$ cat config.mk
export PLATFORM = asap7
export DESIGN_NAME = seq_multiplier_flat
export DESIGN_NICKNAME = d
export VERILOG_FILES = /design/src/rtl/seq_multiplier_pkg.sv /design/src/rtl/seq_multiplier_if.sv /design/src/rtl/seq_multiplier_sign_mag8.sv /design/src/rtl/seq_multiplier.sv /design/src/flat_wrapper.sv
export SDC_FILE = /design/constraint.sdc
export NUM_CORES = 1
export LEC_CHECK = 0
export BUFFER_PORTS_ARGS = -buffer_cell BUFx2_ASAP7_75t_R
export CAP_MARGIN = 20
export CORE_ASPECT_RATIO = 1.5
export CORE_MARGIN = 1
export CORE_UTILIZATION = 40
export CORNER = BC
export DETAILED_ROUTE_END_ITERATION = 12
export PLACE_DENSITY_LB_ADDON = 0.12
export SYNTH_ARGS = -nofsm -noshare
export SYNTH_HDL_FRONTEND = slang
export SYNTH_HIERARCHICAL = 1
export SYNTH_MINIMUM_KEEP_SIZE = 0
export SYNTH_SLANG_ARGS = --single-unit
$ cat constraint.sdc
# times in ps, capacitances in fF
create_clock -name clk -period 835 [get_ports clk]
set_clock_uncertainty 20 [all_clocks]
set_input_delay 41.75 -clock clk [delete_from_list [all_inputs] [get_ports clk]]
set_output_delay 41.75 -clock clk [all_outputs]
set_load 5 [all_outputs]
$ cat src/rtl/seq_multiplier_pkg.sv
// seq_multiplier_pkg: shared widths, iteration count and FSM encoding for the sequential multiplier
package seq_multiplier_pkg;
    localparam int DATA_W = 16;
    localparam int OP_W = 8;
    localparam int ITER = OP_W;
    localparam int CNT_W = $clog2(ITER);
    typedef enum logic [1:0] {IDLE = 2'd0, BUSY = 2'd1, DONE = 2'd2} state_t;
endpackage

$ cat src/rtl/seq_multiplier_if.sv
// seq_multiplier_if: start/busy/done handshake and operand/result bus of the multiplier
interface seq_multiplier_if #(parameter int DATA_W = seq_multiplier_pkg::DATA_W);
    logic start;
    logic [DATA_W-1:0] a;
    logic [DATA_W-1:0] b;
    logic [DATA_W-1:0] product;
    logic busy;
    logic done;
    logic zero;
    modport master (output start, a, b, input product, busy, done, zero);
    modport slave (input start, a, b, output product, busy, done, zero);
endinterface

$ cat src/rtl/seq_multiplier_sign_mag8.sv
// sign_mag8: splits an 8-bit signed value into its sign and 8-bit unsigned magnitude
module sign_mag8 (
    input  logic [7:0] value,
    output logic       sign,
    output logic [7:0] mag
);
    assign sign = value[7];
    assign mag = value[7] ? -value : value;
endmodule

$ cat src/rtl/seq_multiplier.sv
// seq_multiplier: iterative signed 8x8 sign-magnitude shift-add multiplier, one partial product per clock.
// Define MULT_EARLY_TERM_EN to finish as soon as the remaining multiplier bits are all zero.
module seq_multiplier #(
    parameter int DATA_W = seq_multiplier_pkg::DATA_W,
    parameter int OP_W = seq_multiplier_pkg::OP_W
) (
    input logic clk,
    input logic reset,
    seq_multiplier_if.slave bus
);
    import seq_multiplier_pkg::*;
    state_t state;
    logic a_sign, b_sign, neg, busy, done, last;
    logic [OP_W-1:0] a_mag, b_mag, mcand, mplier;
    logic [DATA_W-1:0] acc, acc_next, product;
    logic [CNT_W-1:0] count;
    wire unused_hi = ^{bus.a[DATA_W-1:OP_W], bus.b[DATA_W-1:OP_W]};
    sign_mag8 u_sm_a (.value(bus.a[OP_W-1:0]), .sign(a_sign), .mag(a_mag));
    sign_mag8 u_sm_b (.value(bus.b[OP_W-1:0]), .sign(b_sign), .mag(b_mag));
    assign acc_next = mplier[0] ? acc + (DATA_W'(mcand) << count) : acc;
`ifdef MULT_EARLY_TERM_EN
    assign last = (count == CNT_W'(ITER - 1)) || ((mplier >> 1) == '0);
`else
    assign last = count == CNT_W'(ITER - 1);
`endif
    assign bus.product = product;
    assign bus.busy = busy;
    assign bus.done = done;
    assign bus.zero = product == '0;
    always_ff @(posedge clk) begin
        if (reset) begin
            state <= IDLE;
            mcand <= '0;
            mplier <= '0;
            neg <= 1'b0;
            acc <= '0;
            count <= '0;
            product <= '0;
            busy <= 1'b0;
            done <= 1'b0;
        end else begin
            done <= 1'b0;
            case (state)
                BUSY: begin
                    acc <= acc_next;
                    mplier <= mplier >> 1;
                    count <= count + CNT_W'(1);
                    if (last) begin
                        product <= neg ? -acc_next : acc_next;
                        busy <= 1'b0;
                        done <= 1'b1;
                        state <= DONE;
                    end
                end
                // IDLE and DONE both accept a new operation
                default: begin
                    if (bus.start) begin
                        mcand <= a_mag;
                        mplier <= b_mag;
                        neg <= a_sign ^ b_sign;
                        acc <= '0;
                        count <= '0;
                        busy <= 1'b1;
                        state <= BUSY;
                    end else begin
                        state <= IDLE;
                    end
                end
            endcase
        end
    end
endmodule

$ cat src/flat_wrapper.sv
// flat-port wrapper written by rule: the top's interface ports become plain ports
module seq_multiplier_flat import seq_multiplier_pkg::*;
#(
    parameter int DATA_W = seq_multiplier_pkg::DATA_W,
    parameter int OP_W = seq_multiplier_pkg::OP_W
)
  (clk, reset, bus_start, bus_a, bus_b, bus_product, bus_busy, bus_done, bus_zero);
  seq_multiplier_if #(.DATA_W(DATA_W)) bus_i ();
  input logic clk;
  input logic reset;
  input wire logic [$bits(bus_i.start)-1:0] bus_start;
  input wire logic [$bits(bus_i.a)-1:0] bus_a;
  input wire logic [$bits(bus_i.b)-1:0] bus_b;
  output wire logic [$bits(bus_i.product)-1:0] bus_product;
  output wire logic [$bits(bus_i.busy)-1:0] bus_busy;
  output wire logic [$bits(bus_i.done)-1:0] bus_done;
  output wire logic [$bits(bus_i.zero)-1:0] bus_zero;
  assign bus_i.start = bus_start;
  assign bus_i.a = bus_a;
  assign bus_i.b = bus_b;
  assign bus_product = bus_i.product;
  assign bus_busy = bus_i.busy;
  assign bus_done = bus_i.done;
  assign bus_zero = bus_i.zero;
  seq_multiplier #(.DATA_W(DATA_W), .OP_W(OP_W)) u_core (.clk(clk), .reset(reset), .bus(bus_i));
endmodule
After elaboration in Yosys (flattened, before gate mapping)
Cells that the tools add are included.
{"block": "totals", "elab_cells": 45, "in_bits": 35, "out_inout_bits": 19, "reg_bits": 56}
{"block": "op_classes", "reduce_logical": 7, "addsub": 5, "bitwise_logic": 2, "n_mux": 17, "n_shift": 1, "n_eq_ne": 3}
{"cell": "16-bit two-way mux", "n": 4}
{"cell": "16-bit adder", "n": 1}
{"cell": "16-bit logical NOT", "n": 1}
{"cell": "8-bit two-way mux", "n": 2}
{"cell": "16-bit negator", "n": 1}
{"cell": "8-bit negator", "n": 2}
{"cell": "8-bit by 3-bit left shift with 16-bit output", "n": 1}
{"cell": "7-bit two-way mux", "n": 2}
{"cell": "3-bit two-way mux", "n": 2}
{"cell": "2-bit AND reduction", "n": 3}
{"cell": "1-bit two-way mux", "n": 5}
{"cell": "2-bit two-way mux", "n": 2}
{"cell": "2-bit OR reduction", "n": 2}
{"cell": "3-bit by 1-bit adder with 3-bit output, second input constant", "n": 1}
{"cell": "3-bit equality test, second input constant", "n": 1}
{"cell": "2-bit by 1-bit equality test with 1-bit output, second input constant", "n": 1}
{"cell": "2-bit by 1-bit inequality test with 1-bit output, second input constant", "n": 1}
{"cell": "2-bit nonzero test", "n": 1}
{"cell": "1-bit NOT", "n": 1}
{"cell": "1-bit bitwise XOR", "n": 1}

Longest topological paths before layout
Gate-level depths: netlist (run 1).
{"block": "depth", "word_depth": 5, "mapped_depth": 14, "ltp_nobuf": 12}

Hierarchy
Netlist (run 1), hierarchy kept.
{"module": "seq_multiplier", "instances": 1, "area_each_um2": 76.501, "seq_area_each_um2": 16.330, "cells_each": 620}
{"module": "sign_mag8", "instances": 2, "area_each_um2": 2.304, "seq_area_each_um2": 0.000, "cells_each": 21}

Worst setup path after synthesis (run 1)
Ideal clock, no wire load.
{"block": "synth_path", "path_type": "reg2reg", "start": "register u_core.count[1]", "end": "register u_core.product[15] (netlist: u_core/bus.product[15])", "path_stages_with_launch": 14, "setup_ps": 15.1, "slack_ps": 446.6, "arrival_time_ps": 353.2, "path_cell_list": "DFFHQNx1 > BUFx6f > NAND2x1 > OA211x2 > AOI221x1 > XOR2x2 > AO221x1 > OA211x2 > AO22x1 > AOI211x1 > AND5x2 > AND4x1 > OA21x2 > OA31x2"}
{"block": "synth_via", "elab_chain_len": 5, "word_cells_on_any_way": 7, "cone_classes": "2 x add/sub; 1 x eq/ne; 1 x shift; 2 x mux; 1 x reduce/logical"}
{"item": "start: declaration", "line": "seq_multiplier.sv:16", "text": "logic [CNT_W-1:0] count;"}
{"item": "start signal: assignment", "line": "seq_multiplier.sv:47", "text": "count <= count + CNT_W'(1);"}
{"item": "8-bit by 3-bit left shift with 16-bit output", "line": "seq_multiplier.sv:20", "text": "assign acc_next = mplier[0] ? acc + (DATA_W'(mcand) << count) : acc;"}
{"item": "16-bit adder", "line": "seq_multiplier.sv:20"}
{"item": "16-bit two-way mux", "line": "seq_multiplier.sv:20"}
{"item": "16-bit negator", "line": "seq_multiplier.sv:49", "text": "product <= neg ? -acc_next : acc_next;"}
{"item": "16-bit two-way mux", "line": "seq_multiplier.sv:49"}
{"item": "end signal: assignment", "line": "seq_multiplier.sv:49"}
{"item": "end: declaration", "line": "seq_multiplier.sv:15", "text": "logic [DATA_W-1:0] acc, acc_next, product;"}
Parallel ways exist; a longest one is shown, timed or not.
A chain may end at the register's enable or synchronous reset.

Final worst setup path (run 1)
Same ends and word-level chain as after synthesis.

==> metrics.md, run 1 <==
| Metric | Value |
|---|---|
| Mapped Cells | `662` |
| Post-synthesis compound-gate area fraction | `33.02%` |
| R2R depth | `12` |
| Area Growth Syn to Fin | `3.972%` |
| Post-CTS Setup Inserts | `0` |
| Tcrit/Tclk final | `64.89%` |
| RSZ-0062 raised after global routing | `false` |
| FF-to-FF End | `u_core/bus.product[15]$_SDFFE_PP0P_` |
| Netlist cell types | `49` |
| Worst relative slew slack | `34.61%` |
| CP endpoint | `u_core/bus.product[15]$_SDFFE_PP0P_` |
| Worst Tran Pin Value | `209.2 ps` |
| Final TNS setup | `0 ps` |
| # setup viols final | `0` |
| Post-route ant nets | `0` |
| Inserted Diodes | `0` |
| Max VDD drop | `0.0009204 V` |
| Full die area | `264.9 um2` |
| Yosys reg bits | `56` |
| Final hold slack | `2.429 ps` |
| Drt first pass iters | `4` |
| Core area | `199.7 um2` |
| Wirelength per Cell | `2.173 um` |
| Commonest non-fill, non-tap cell in the layout | `NAND2x1` |
| Hold Fails Final Rpt | `0` |
| Ys async rst share | `0%` |
| Share of power burned in registers | `44.8%` |
| CTS resizes | `0` |
| Post-synth net total | `697` |
| CTS tree | `done` |
| Core Rows | `64` |
| Reg-to-Reg Start | `u_core/count[1]$_SDFFE_PP0P_` |
| Top FF cell, synth | `DFFHQNx1` |
| Max_cap viols | `0` |
| Pwr dens | `2983 nW/um2` |
| P_sw | `0.08668 mW` |
| Die Width | `13.63 um` |
| DRC | `0` |
| Num CTS Buffers | `5` |
| XOR/XNOR Fraction of Synth Area | `9.168%` |
| Launch point of the worst path | `u_core/count[1]$_SDFFE_PP0P_` |
| GRT Total Usage | `7.997%` |
| Largest net degree at the start of global routing | `41` |
| Tmin final | `541.8 ps` |
| CP Launch Type | `flop` |
| Crit path required time | `854 ps` |
| H-tree depth | `2` |
| CP Max Fanout | `36` |
| Adder-Cell Fraction of Synth Area | `0.9707%` |
| Largest family of logic cells by synthesized area | `compound AO/OA/AOI/OAI gates` |
| Worst-skew pair later-pin latency | `47 ps` |
| Clk sinks | `56` |
| Switching Fraction | `34.46%` |
| Register area share after synthesis | `20.13%` |
| Mean Syn Cell Area | `0.1225 um2` |
| Routed wl M4 | `57 um` |
| FMAX | `1.846 GHz` |
| M2 Wirelength | `602 um` |
| Grt ovf | `0` |
| Vias in the first global route | `5606` |
| Dpl hpwl | `1342 um` |
| Number of top-level pins | `54` |
| Clock network power share | `21.8%` |
| Initial Utilization | `40.62%` |
| Clock Root Buffer | `BUFx4` |
| Status | `finished clean` |
| Setup crit end kind | `flop` |
| Layout net count | `693` |
| Die Height | `19.44 um` |
| Vias post-DR | `5856` |
| Logic gate share of total power | `33.4%` |
| Leakage power | `55.44 nW` |
| Yosys warning count | `35` |
| Simple-Gate Fraction of Synth Area | `28.83%` |
| Post-place instance area | `83.49 um2` |
| # port buffers | `37` |
| Reg2reg setup slack | `293 ps` |
| Worst endpoint data arrival time | `561 ps` |
| Maximum clock insertion buffer count | `2` |
| Mapped Area | `81.11 um2` |
| Share of cells above drive strength 1 | `39.45%` |
| Routed wire length | `1710 um` |
| Via/cell ratio | `7.441` |
| Worst setup path class | `flop to flop` |
| First-pass GRT wire length | `2730 um` |
| Final instance area | `84.33 um2` |
| Commonest cells after routing, fill and taps aside | `60 x NAND2x1, 56 x DFFHQNx1, 48 x INVx1` |
| 1st-iter DRT viols | `93` |
| Gpl congestion | `0.5521` |
| Clk slew on worst S/H paths | `24 ps` |
| Internal power | `0.1648 mW` |
| Pins Over Slew Limit | `0` |
| Worst hold path class | `input pin to flop` |
| WL M3 | `1016 um` |
[how the worst min path moves through the flow]
stage                            startpoint                            to  slack (ps)  cells past startpoint
2_1_floorplan  u_core/bus.busy$_SDFFE_PP0P_  u_core/bus.busy$_SDFFE_PP0P_          15                      1
3_3_place_gp   u_core/bus.busy$_SDFFE_PP0P_  u_core/bus.busy$_SDFFE_PP0P_          16                      1
3_5_place_dp   u_core/bus.busy$_SDFFE_PP0P_  u_core/bus.busy$_SDFFE_PP0P_          17                      1
4_1_cts                            bus_a[5]  u_core/mcand[5]$_SDFFE_PP0P_           1                      3
5_1_grt                            bus_a[5]  u_core/mcand[5]$_SDFFE_PP0P_         0.6                      3
6_report                           bus_a[5]  u_core/mcand[5]$_SDFFE_PP0P_           2                      3
[state kept, by name, indices dropped and copies added, names as in the netlist]
signal,flops
u_core/state,2
u_core/bus.done,1
u_core/bus.product,16
u_core/bus.busy,1
u_core/mplier,8
u_core/mcand,8
u_core/neg,1
u_core/count,3
u_core/acc,16
[layer usage]
metal,GRT usage [%],share of wire [%],vias to the layer above
M5,1.692,2.0,0
M6,0,0,0
M1,-,-,2351
M2,15.46,35,3275
M7,0,0,-
M3,19.44,59,193
M4,1.291,3.3,37
[critical path, cell delays in order (launching register included)]
cell and delay (ps):
DFFHQNx1 126, INVx2 53, AOI211x1 25, AOI221x1 42
XOR2x2 39, AO221x1 23, OA211x2 34, AO22x1 23
AOI211x1 27, AND5x2 39, AND4x1 29, OA21x2 19
OA31x2 19
[what timing repair did]
action                                  CTS  global route
endpoints found under the hold margin     1             0
hold buffers                              1             0
endpoints found under the setup margin    0             0
[metrics by stage]
step | utilization (%) | total power, mW | instances | worst slack [ps]
floorplan | - | 0.1933 | 662 | 446.6
global placement | 41.81 | 0.1998 | 778 | 302.2
detailed placement | 41.81 | 0.2005 | 778 | 296.8
CTS | 42.23 | 0.2525 | 787 | 298.4
global route | 42.23 | 0.2592 | 787 | 272.6
finish | 42.23 | 0.2516 | 787 | 293.2
[logic make-up (layout without fill, tap and decap cells)]
kind of cell	after synthesis	after routing
DFF	56	56
buffers and inverters	101	98
and+or+nand+nor	243	243
adders and majority gates	6	6
AOI/OAI and AO/OA	210	210
xor gates and xnor gates	46	46
[cells in the mapped netlist, types with 3 or more instances]
| library cell | instances | area share, % |
|---|---|---|
| AND2x2 | 36 | 3.9 |
| AND3x1 | 17 | 1.8 |
| AND4x1 | 12 | 1.5 |
| AND5x1 | 5 | 0.72 |
| AO211x2 | 14 | 4.0 |
| AO21x1 | 38 | 4.1 |
| AO221x1 | 4 | 0.72 |
| AO22x1 | 8 | 1.3 |
| AO31x2 | 4 | 1.2 |
| AO32x1 | 5 | 0.72 |
| AOI211x1 | 14 | 3.0 |
| AOI21x1 | 16 | 2.3 |
| AOI22x1 | 3 | 0.54 |
| BUFx2 | 40 | 3.6 |
| BUFx3 | 5 | 0.54 |
| BUFx6f | 3 | 0.54 |
| DFFHQNx1 | 56 | 20 |
| INVx1 | 48 | 2.6 |
| INVx2 | 4 | 0.29 |
| MAJx2 | 6 | 0.97 |
| NAND2x1 | 60 | 6.5 |
| NAND3x1 | 3 | 0.59 |
| NOR2x1 | 24 | 2.6 |
| NOR3x1 | 8 | 1.6 |
| OA211x2 | 40 | 5.8 |
| OA21x2 | 37 | 4.7 |
| OA31x2 | 4 | 1.1 |
| OAI21x1 | 15 | 2.2 |
| OR2x2 | 13 | 1.4 |
| OR3x1 | 40 | 4.3 |
| OR4x1 | 12 | 1.5 |
| OR5x1 | 3 | 0.43 |
| XNOR2x2 | 29 | 5.7 |
| XOR2x2 | 13 | 2.6 |
[power groups by stage]
stage                     combinational (mW)  clock (mW)  sequential, mW
after floorplan                       0.0813           0           0.112
after global placement                0.0832           0           0.117
after detailed placement              0.0839           0           0.117
after CTS                             0.0841      0.0558           0.113
after global routing                  0.0876      0.0584           0.113
final                                 0.0840      0.0549           0.113
[cell type report]
| class | count | area (um2) |
|---|---|---|
| fillers | 1079 | 115.4 |
| inverters | 52 | 2.333 |
| repair buffers | 38 | 2.770 |
| clock inverters | 2 | 0.1895 |
| well taps | 128 | 3.732 |
| clock buffers | 6 | 0.5832 |
| flip-flops and latches | 56 | 16.33 |
| multi-input cells | 505 | 58.39 |
Note: power is estimated with default switching activity, not from simulation.
==> run 2, diff against run 1 <==
Settings changed: ABC_AREA from default to 1.
Clock period 835 ps to 560 ps, I/O delays scaled along.
==> run 2 against run 1 <==
Compared with the run above: area after synthesis is 2.1% higher; maximum frequency grew 17%; total power increased by 47%; clock power increased by 70%; non-clock buffer count up 17; via count decreased by 1.2%; setup slack worse by 200 ps; register-to-register slack worse by 200 ps; design area rose by 4.8%; combinational power increased by 37%; first-iteration DRC count grew 3.2%; critical endpoint unchanged; highest routed layer unchanged.
==> metrics.md, run 2 <==
| Metric | Value |
|---|---|
| H-tree depth | `2` |
| Placed Cells | `870` |
| Synth area leaders | `DFFHQNx1 20%, OAI21x1 10%, AOI21x1 10%` |
| Die Height | `19.62 um` |
| Clk sinks | `56` |
| Layout net count | `798` |
| Leakage power | `56.98 nW` |
| Top Registers | `u_core/acc (16), u_core/bus.product (16)` |
| Core area | `202.5 um2` |
| Initial Utilization | `40.91%` |
| Die Width | `13.75 um` |
| Post-route ant nets | `0` |
| R2R depth | `18` |
| Routed wire length | `1728 um` |
| Vias in the first global route | `5562` |
| Maximum clock insertion buffer count | `2` |
| Vias post-DR | `5787` |
| Status | `finished clean` |
| Via/cell ratio | `6.488` |
| Yosys reg bits | `56` |
| Post-synth top area share | `19.71%` |
| Cell Count, Final, Fillers Out | `892` |
| Synth area leader | `DFFHQNx1` |
| Tcrit/Tclk final | `82.99%` |
| Worst hold path class | `input pin to flop` |
| FMAX | `2.152 GHz` |
| CTS resizes | `0` |
| Post-place instance area | `86.20 um2` |
| Inserted Diodes | `0` |
| Mean Syn Cell Area | `0.1124 um2` |
| Hold Path Cell Cnt | `5` |
| Gpl congestion | `0.5461` |
| GRT Total Usage | `7.982%` |
| Worst hold start | `bus_a[5]` |
| Worst endpoint data arrival time | `480 ps` |
| Clock Root Buffer | `BUFx4` |
| Largest net degree at the start of global routing | `38` |
| Total Power | `0.3691 mW` |
| Tmin final | `464.7 ps` |
| Hold Fails Final Rpt | `0` |
| Final hold slack | `2.592 ps` |
| Netlist cell types | `35` |
| Drt first pass iters | `3` |
| Pwr dens | `4176 nW/um2` |
| Setup crit end kind | `flop` |
| Clk slew on worst S/H paths | `24 ps` |
| Commonest non-fill, non-tap cell in the layout | `INVx1` |
| # setup viols final | `0` |
| Worst relative slew slack | `40.84%` |
| First-pass GRT wire length | `2752 um` |
| Post-CTS Setup Inserts | `0` |
| Final TNS setup | `0 ps` |
| Mapped Cells | `737` |
| Post-CTS Hold Fix Bufs | `14` |
| Final instance area | `88.38 um2` |
| Pins Over Slew Limit | `0` |
| Top FF cell, synth | `DFFHQNx1` |
| Share of cells above drive strength 1 | `25.52%` |
| Crit path required time | `575 ps` |
| Num CTS Buffers | `5` |
| Core Rows | `64` |
| Mapped Area | `82.83 um2` |
| Most numerous cell in the Yosys netlist | `INVx1` |
| Dpl hpwl | `1435 um` |
| CP Max Fanout | `25` |
| FF-to-FF End | `u_core/bus.product[15]$_SDFFE_PP0P_` |
| Register area share after synthesis | `19.71%` |
| Ys async rst share | `0%` |
| # port buffers | `37` |
| Yosys warning count | `35` |
| Worst Tran Pin Value | `189.3 ps` |
| 1st-iter DRT viols | `96` |
| Number of top-level pins | `54` |
| Max VDD drop | `0.001226 V` |
| Post-synth top cells | `112 x INVx1, 77 x NAND2x1, 74 x NOR2x1, 74 x OAI21x1, 71 x AOI21x1` |
| Hold Crit Endpoint | `u_core/mcand[5]$_SDFFE_PP0P_` |
| Reg-to-Reg Start | `u_core/count[1]$_SDFFE_PP0P_` |
| Worst setup path class | `flop to flop` |
| Commonest cells after routing, fill and taps aside | `112 x INVx1, 77 x NAND2x1, 74 x NOR2x1, 74 x OAI21x1, 71 x AOI21x1` |
| Max_cap viols | `0` |
| Post-synth net total | `772` |
| CP Launch Type | `flop` |
| Wirelength per Cell | `1.937 um` |
| Worst-skew pair later-pin latency | `48 ps` |
| Full die area | `269.8 um2` |
| DRC | `0` |
| CTS tree | `done` |
| RSZ-0062 raised after global routing | `false` |
| Reg2reg setup slack | `95 ps` |
| Area Growth Syn to Fin | `6.707%` |
| Grt ovf | `0` |
run 2: cell types whose count changed in the layout (fill, tap and decap cells not counted), moves of 17 or more:
cell,previous run,this run
OR3x1,40,1
AOI21x1,16,71
INVx1,48,112
XNOR2x2,29,5
NOR2x1,24,74
OA211x2,40,2
NAND2x1,60,77
OAI21x1,15,74
run 2: cells by family (layout without fill, tap and decap cells):
kind of cell           count (synthesis)  after routing  synth area share, %
AND/OR/NAND/NOR                      252            252                29.73
AO/OA/AOI/OAI                        230            230                31.72
buffers and inverters                159            186                10.91
flip-flops                            56             56                19.71
XOR/XNOR                              40             40                7.921
run 2: critical path: stages, from the launching register on:
cell      delay (ps)
DFFHQNx1          39
BUFx3             34
INVx2             55
NAND2x1           46
AOI21x1           26
NAND2x1           20
INVx1             10
AOI21x1           17
XOR2x2            25
OAI21x1           18
NOR2x2            16
NAND2x2           15
NOR2x2            12
NAND2x2           14
NOR2x2            15
NAND3x1           19
OAI21x1           11
XOR2x2            24
OAI21x1            9
run 2: cell type report:
type	instances	area, um2
fillers	1058	114.1
clock inverters	2	0.4228
multi-input cells	522	57.46
inverters	123	5.628
well taps	128	3.732
repair buffers	55	4.068
flip-flops and latches	56	16.33
clock buffers	6	0.7436
run 2: through the flow:
stage	setup WS [ps]	utilization [%]
after floorplan	204.6	-
after CTS	96.69	43.65
after global placement	102.8	42.57
after detailed placement	100.1	42.57
final	95.28	43.65
after global routing	73.73	43.65
run 2: how the worst max path moves through the flow:
stage	startpoint	to	slack, ps	depth (start not counted)
after floorplan	u_core/count[0]$_SDFFE_PP0P_	u_core/bus.product[13]$_SDFFE_PP0P_	205	20
after global placement	u_core/count[1]$_SDFFE_PP0P_	u_core/bus.product[15]$_SDFFE_PP0P_	103	16
after detailed placement	u_core/count[1]$_SDFFE_PP0P_	u_core/bus.product[15]$_SDFFE_PP0P_	100	16
after CTS	u_core/count[1]$_SDFFE_PP0P_	u_core/bus.product[15]$_SDFFE_PP0P_	97	16
after global routing	u_core/count[1]$_SDFFE_PP0P_	u_core/bus.product[15]$_SDFFE_PP0P_	74	18
final	u_core/count[1]$_SDFFE_PP0P_	u_core/bus.product[15]$_SDFFE_PP0P_	95	18
run 2: metal layers:
layer	GRT usage [%]	vias to the layer above	wire, um
M7	0	-	0
M6	0	0	0
M5	1.395	0	32
M4	1.367	26	71
M3	20.02	160	1034
M2	15.01	3188	589
M1	-	2413	-
run 2: where the power goes:
part | internal (mW) | switching (mW)
clock network | 0.0371 | 0.0560
registers | 0.155 | 0.00563
logic | 0.0455 | 0.0696
total | 0.238 | 0.131
==> run 3, diff against run 2 <==
Settings changed: ABC_AREA 1 to 0.
Clock period 560 ps to 480 ps, I/O delays scaled along.
==> run 3 against run 2 <==
Compared with the run above: via count increased by 0.78%; setup slack got worse by 64 ps; design area decreased by 2.5%; critical path depth decreased by 6; total power increased by 19%; clock power increased by 0.6%; sequential share of layout area increased by 0.48 points; final cell count decreased by 9.2%; non-clock buffer count increased by 6; sequential cell count unchanged; maximum frequency increased by 3.5%; register-to-register slack got worse by 64 ps; largest cell class unchanged.
==> metrics.md, run 3 (synthesis gave the netlist of run 1 again) <==
| Metric | Value |
|---|---|
| Tcrit/Tclk final | `93.51%` |
| Clk sinks | `56` |
| Pwr dens | `5103 nW/um2` |
| Core Rows | `64` |
| Crit path cell chain | `INVx2 > AOI211x1 > AOI221x1 > XOR2x2 > AO221x1 > OA211x2 > AO22x1 > AOI211x1 > AND5x2 > AND4x1 > OA21x2 > OA31x2` |
| Via/cell ratio | `7.200` |
| P_sw | `0.1506 mW` |
| 1st-iter DRT viols | `117` |
| # port buffers | `37` |
| Worst Tran Pin Value | `128.9 ps` |
| Status | `finished clean` |
| Vias post-DR | `5832` |
| Worst-skew pair later-pin latency | `47 ps` |
| Switching Fraction | `34.26%` |
| Num CTS Buffers | `5` |
| Commonest cells after routing, fill and taps aside | `60 x NAND2x1, 56 x DFFHQNx1, 52 x BUFx2` |
| First-pass GRT wire length | `2740 um` |
| Full die area | `264.9 um2` |
| Vias in the first global route | `5656` |
| Hold Fails Final Rpt | `0` |
| Share of power burned in registers | `43.6%` |
| Clock network power share | `21.3%` |
| Die Width | `13.63 um` |
| Area Growth Syn to Fin | `6.219%` |
| Final TNS setup | `0 ps` |
| Leakage power | `57.25 nW` |
| Pins Over Slew Limit | `0` |
| Internal power | `0.2890 mW` |
| Worst setup path class | `flop to flop` |
| Core area | `199.7 um2` |
| Crit path required time | `500 ps` |
| Post-CTS Setup Inserts | `0` |
| Worst path slowest cell | `DFFHQNx1` |
| Logic gate share of total power | `35.0%` |
| FMAX | `2.228 GHz` |
| Clock Root Buffer | `BUFx4` |
| # setup viols final | `0` |
| Commonest non-fill, non-tap cell in the layout | `NAND2x1` |
| Cell Count, Final, Fillers Out | `810` |
| # fillers | `1060` |
| Worst hold path class | `input pin to flop` |
| Routed wire length | `1751 um` |
| Tmin final | `448.8 ps` |
| Top Registers | `u_core/acc (16), u_core/bus.product (16)` |
| Die Height | `19.44 um` |
| Placed Cells | `788` |
| H-tree depth | `2` |
| CP Max Fanout | `15` |
| GRT Total Usage | `8.045%` |
| Dpl hpwl | `1390 um` |
| Critical Path Most Common Cell | `AOI211x1` |
| Wirelength per Cell | `2.162 um` |
| Worst relative slew slack | `59.73%` |
| CTS tree | `done` |
| Gpl congestion | `0.5568` |
| Share of cells above drive strength 1 | `41.50%` |
| RSZ-0062 raised after global routing | `false` |
| Post-route ant nets | `0` |
| Maximum clock insertion buffer count | `2` |
| Setup crit end kind | `flop` |
| Layout net count | `716` |
| Max VDD drop | `0.001779 V` |
| DRC | `0` |
| Clk slew on worst S/H paths | `25 ps` |
| Max_cap viols | `0` |
| Initial Utilization | `40.62%` |
| Worst endpoint data arrival time | `469 ps` |
| Number of top-level pins | `54` |
| Drt first pass iters | `3` |
| Largest net degree at the start of global routing | `41` |
| Inserted Diodes | `0` |
| CP Launch Type | `flop` |
| Grt ovf | `0` |
| CP max stage delay | `73 ps` |
==> run 3: changes by cell type in the layout (fill, tap and decap cells not counted), sizes merged, moves of 16 or more <==
cell and delta:
XNOR2 +24, NAND2 -21, XOR2 -18, AOI21 -55
NOR2 -62, INV -70, AO21 +16, OR3 +42
OA211 +38, OAI21 -59
==> run 3: power groups by stage <==
stage,registers (mW),clock network (mW),logic (mW)
detailed placement,0.199,0,0.151
global route,0.193,0.0997,0.160
CTS,0.192,0.0951,0.154
finish,0.192,0.0938,0.154
global placement,0.199,0,0.150
floorplan,0.195,0,0.141
==> run 3: worst paths after layout <==
check | start | end | slack (ps) | depth (start not counted)
setup / recovery | u_core/count[1]$_SDFFE_PP0P_ | u_core/bus.product[15]$_SDFFE_PP0P_ | 31 | 12
hold / removal | bus_b[3] | u_core/mplier[3]$_SDFFE_PP0P_ | 4 | 5
setup reg to reg | u_core/count[1]$_SDFFE_PP0P_ | u_core/bus.product[15]$_SDFFE_PP0P_ | 31 | 12
hold reg to reg | u_core/mplier[1]$_SDFFE_PP0P_ | u_core/mplier[0]$_SDFFE_PP0P_ | 18 | 1
==> run 3: per-layer routing <==
metal | vias to the layer above | GRT usage [%] | wire, um
M3 | 145 | 19.92 | 1051
M5 | 0 | 1.921 | 40
M7 | - | 0 | 0
M1 | 2398 | - | -
M4 | 34 | 1.291 | 54
M2 | 3255 | 14.88 | 604
M6 | 0 | 0 | 0
==> run 3: worst max-delay path, delay by kind of cell (launching register included) <==
kind / cells / cell delay [ps]
AND/OR/NAND/NOR: 2 / 67
buffers and inverters: 1 / 38
AO/OA/AOI/OAI: 8 / 200
XOR/XNOR: 1 / 38
flip-flops: 1 / 73
==> run 3: stage by stage <==
stage                     instance area [um2]  hold WS, ps  setup WS [ps]  power, mW  utilization (%)
after floorplan                         81.11        15.38          91.61     0.3362                -
after global placement                  84.36        16.50          33.28     0.3489            42.25
after detailed placement                84.36        16.81          31.49     0.3502            42.25
after CTS                               86.15        2.390          35.10     0.4408            43.14
after global routing                    86.15        1.927          19.80     0.4522            43.14
final                                   86.15        3.722          31.16     0.4397            43.14
==> run 3: layout make-up <==
class	instances	area [um2]	area share (%)
Timing Repair Buffer	61	4.593	5.331
Clock buffer	6	0.5832	0.6769
Multi-Input combinational cell	505	58.39	67.78
Tap cell	128	3.732	4.332
Sequential cell	56	16.33	18.95
Clock inverter	2	0.1895	0.2200
Inverter	52	2.333	2.708
==> run 3: timing repair <==
item | in CTS | in global routing
resized for setup | 0 | 0
hold endpoints to repair | 13 | 0
hold buffers | 14 | 0
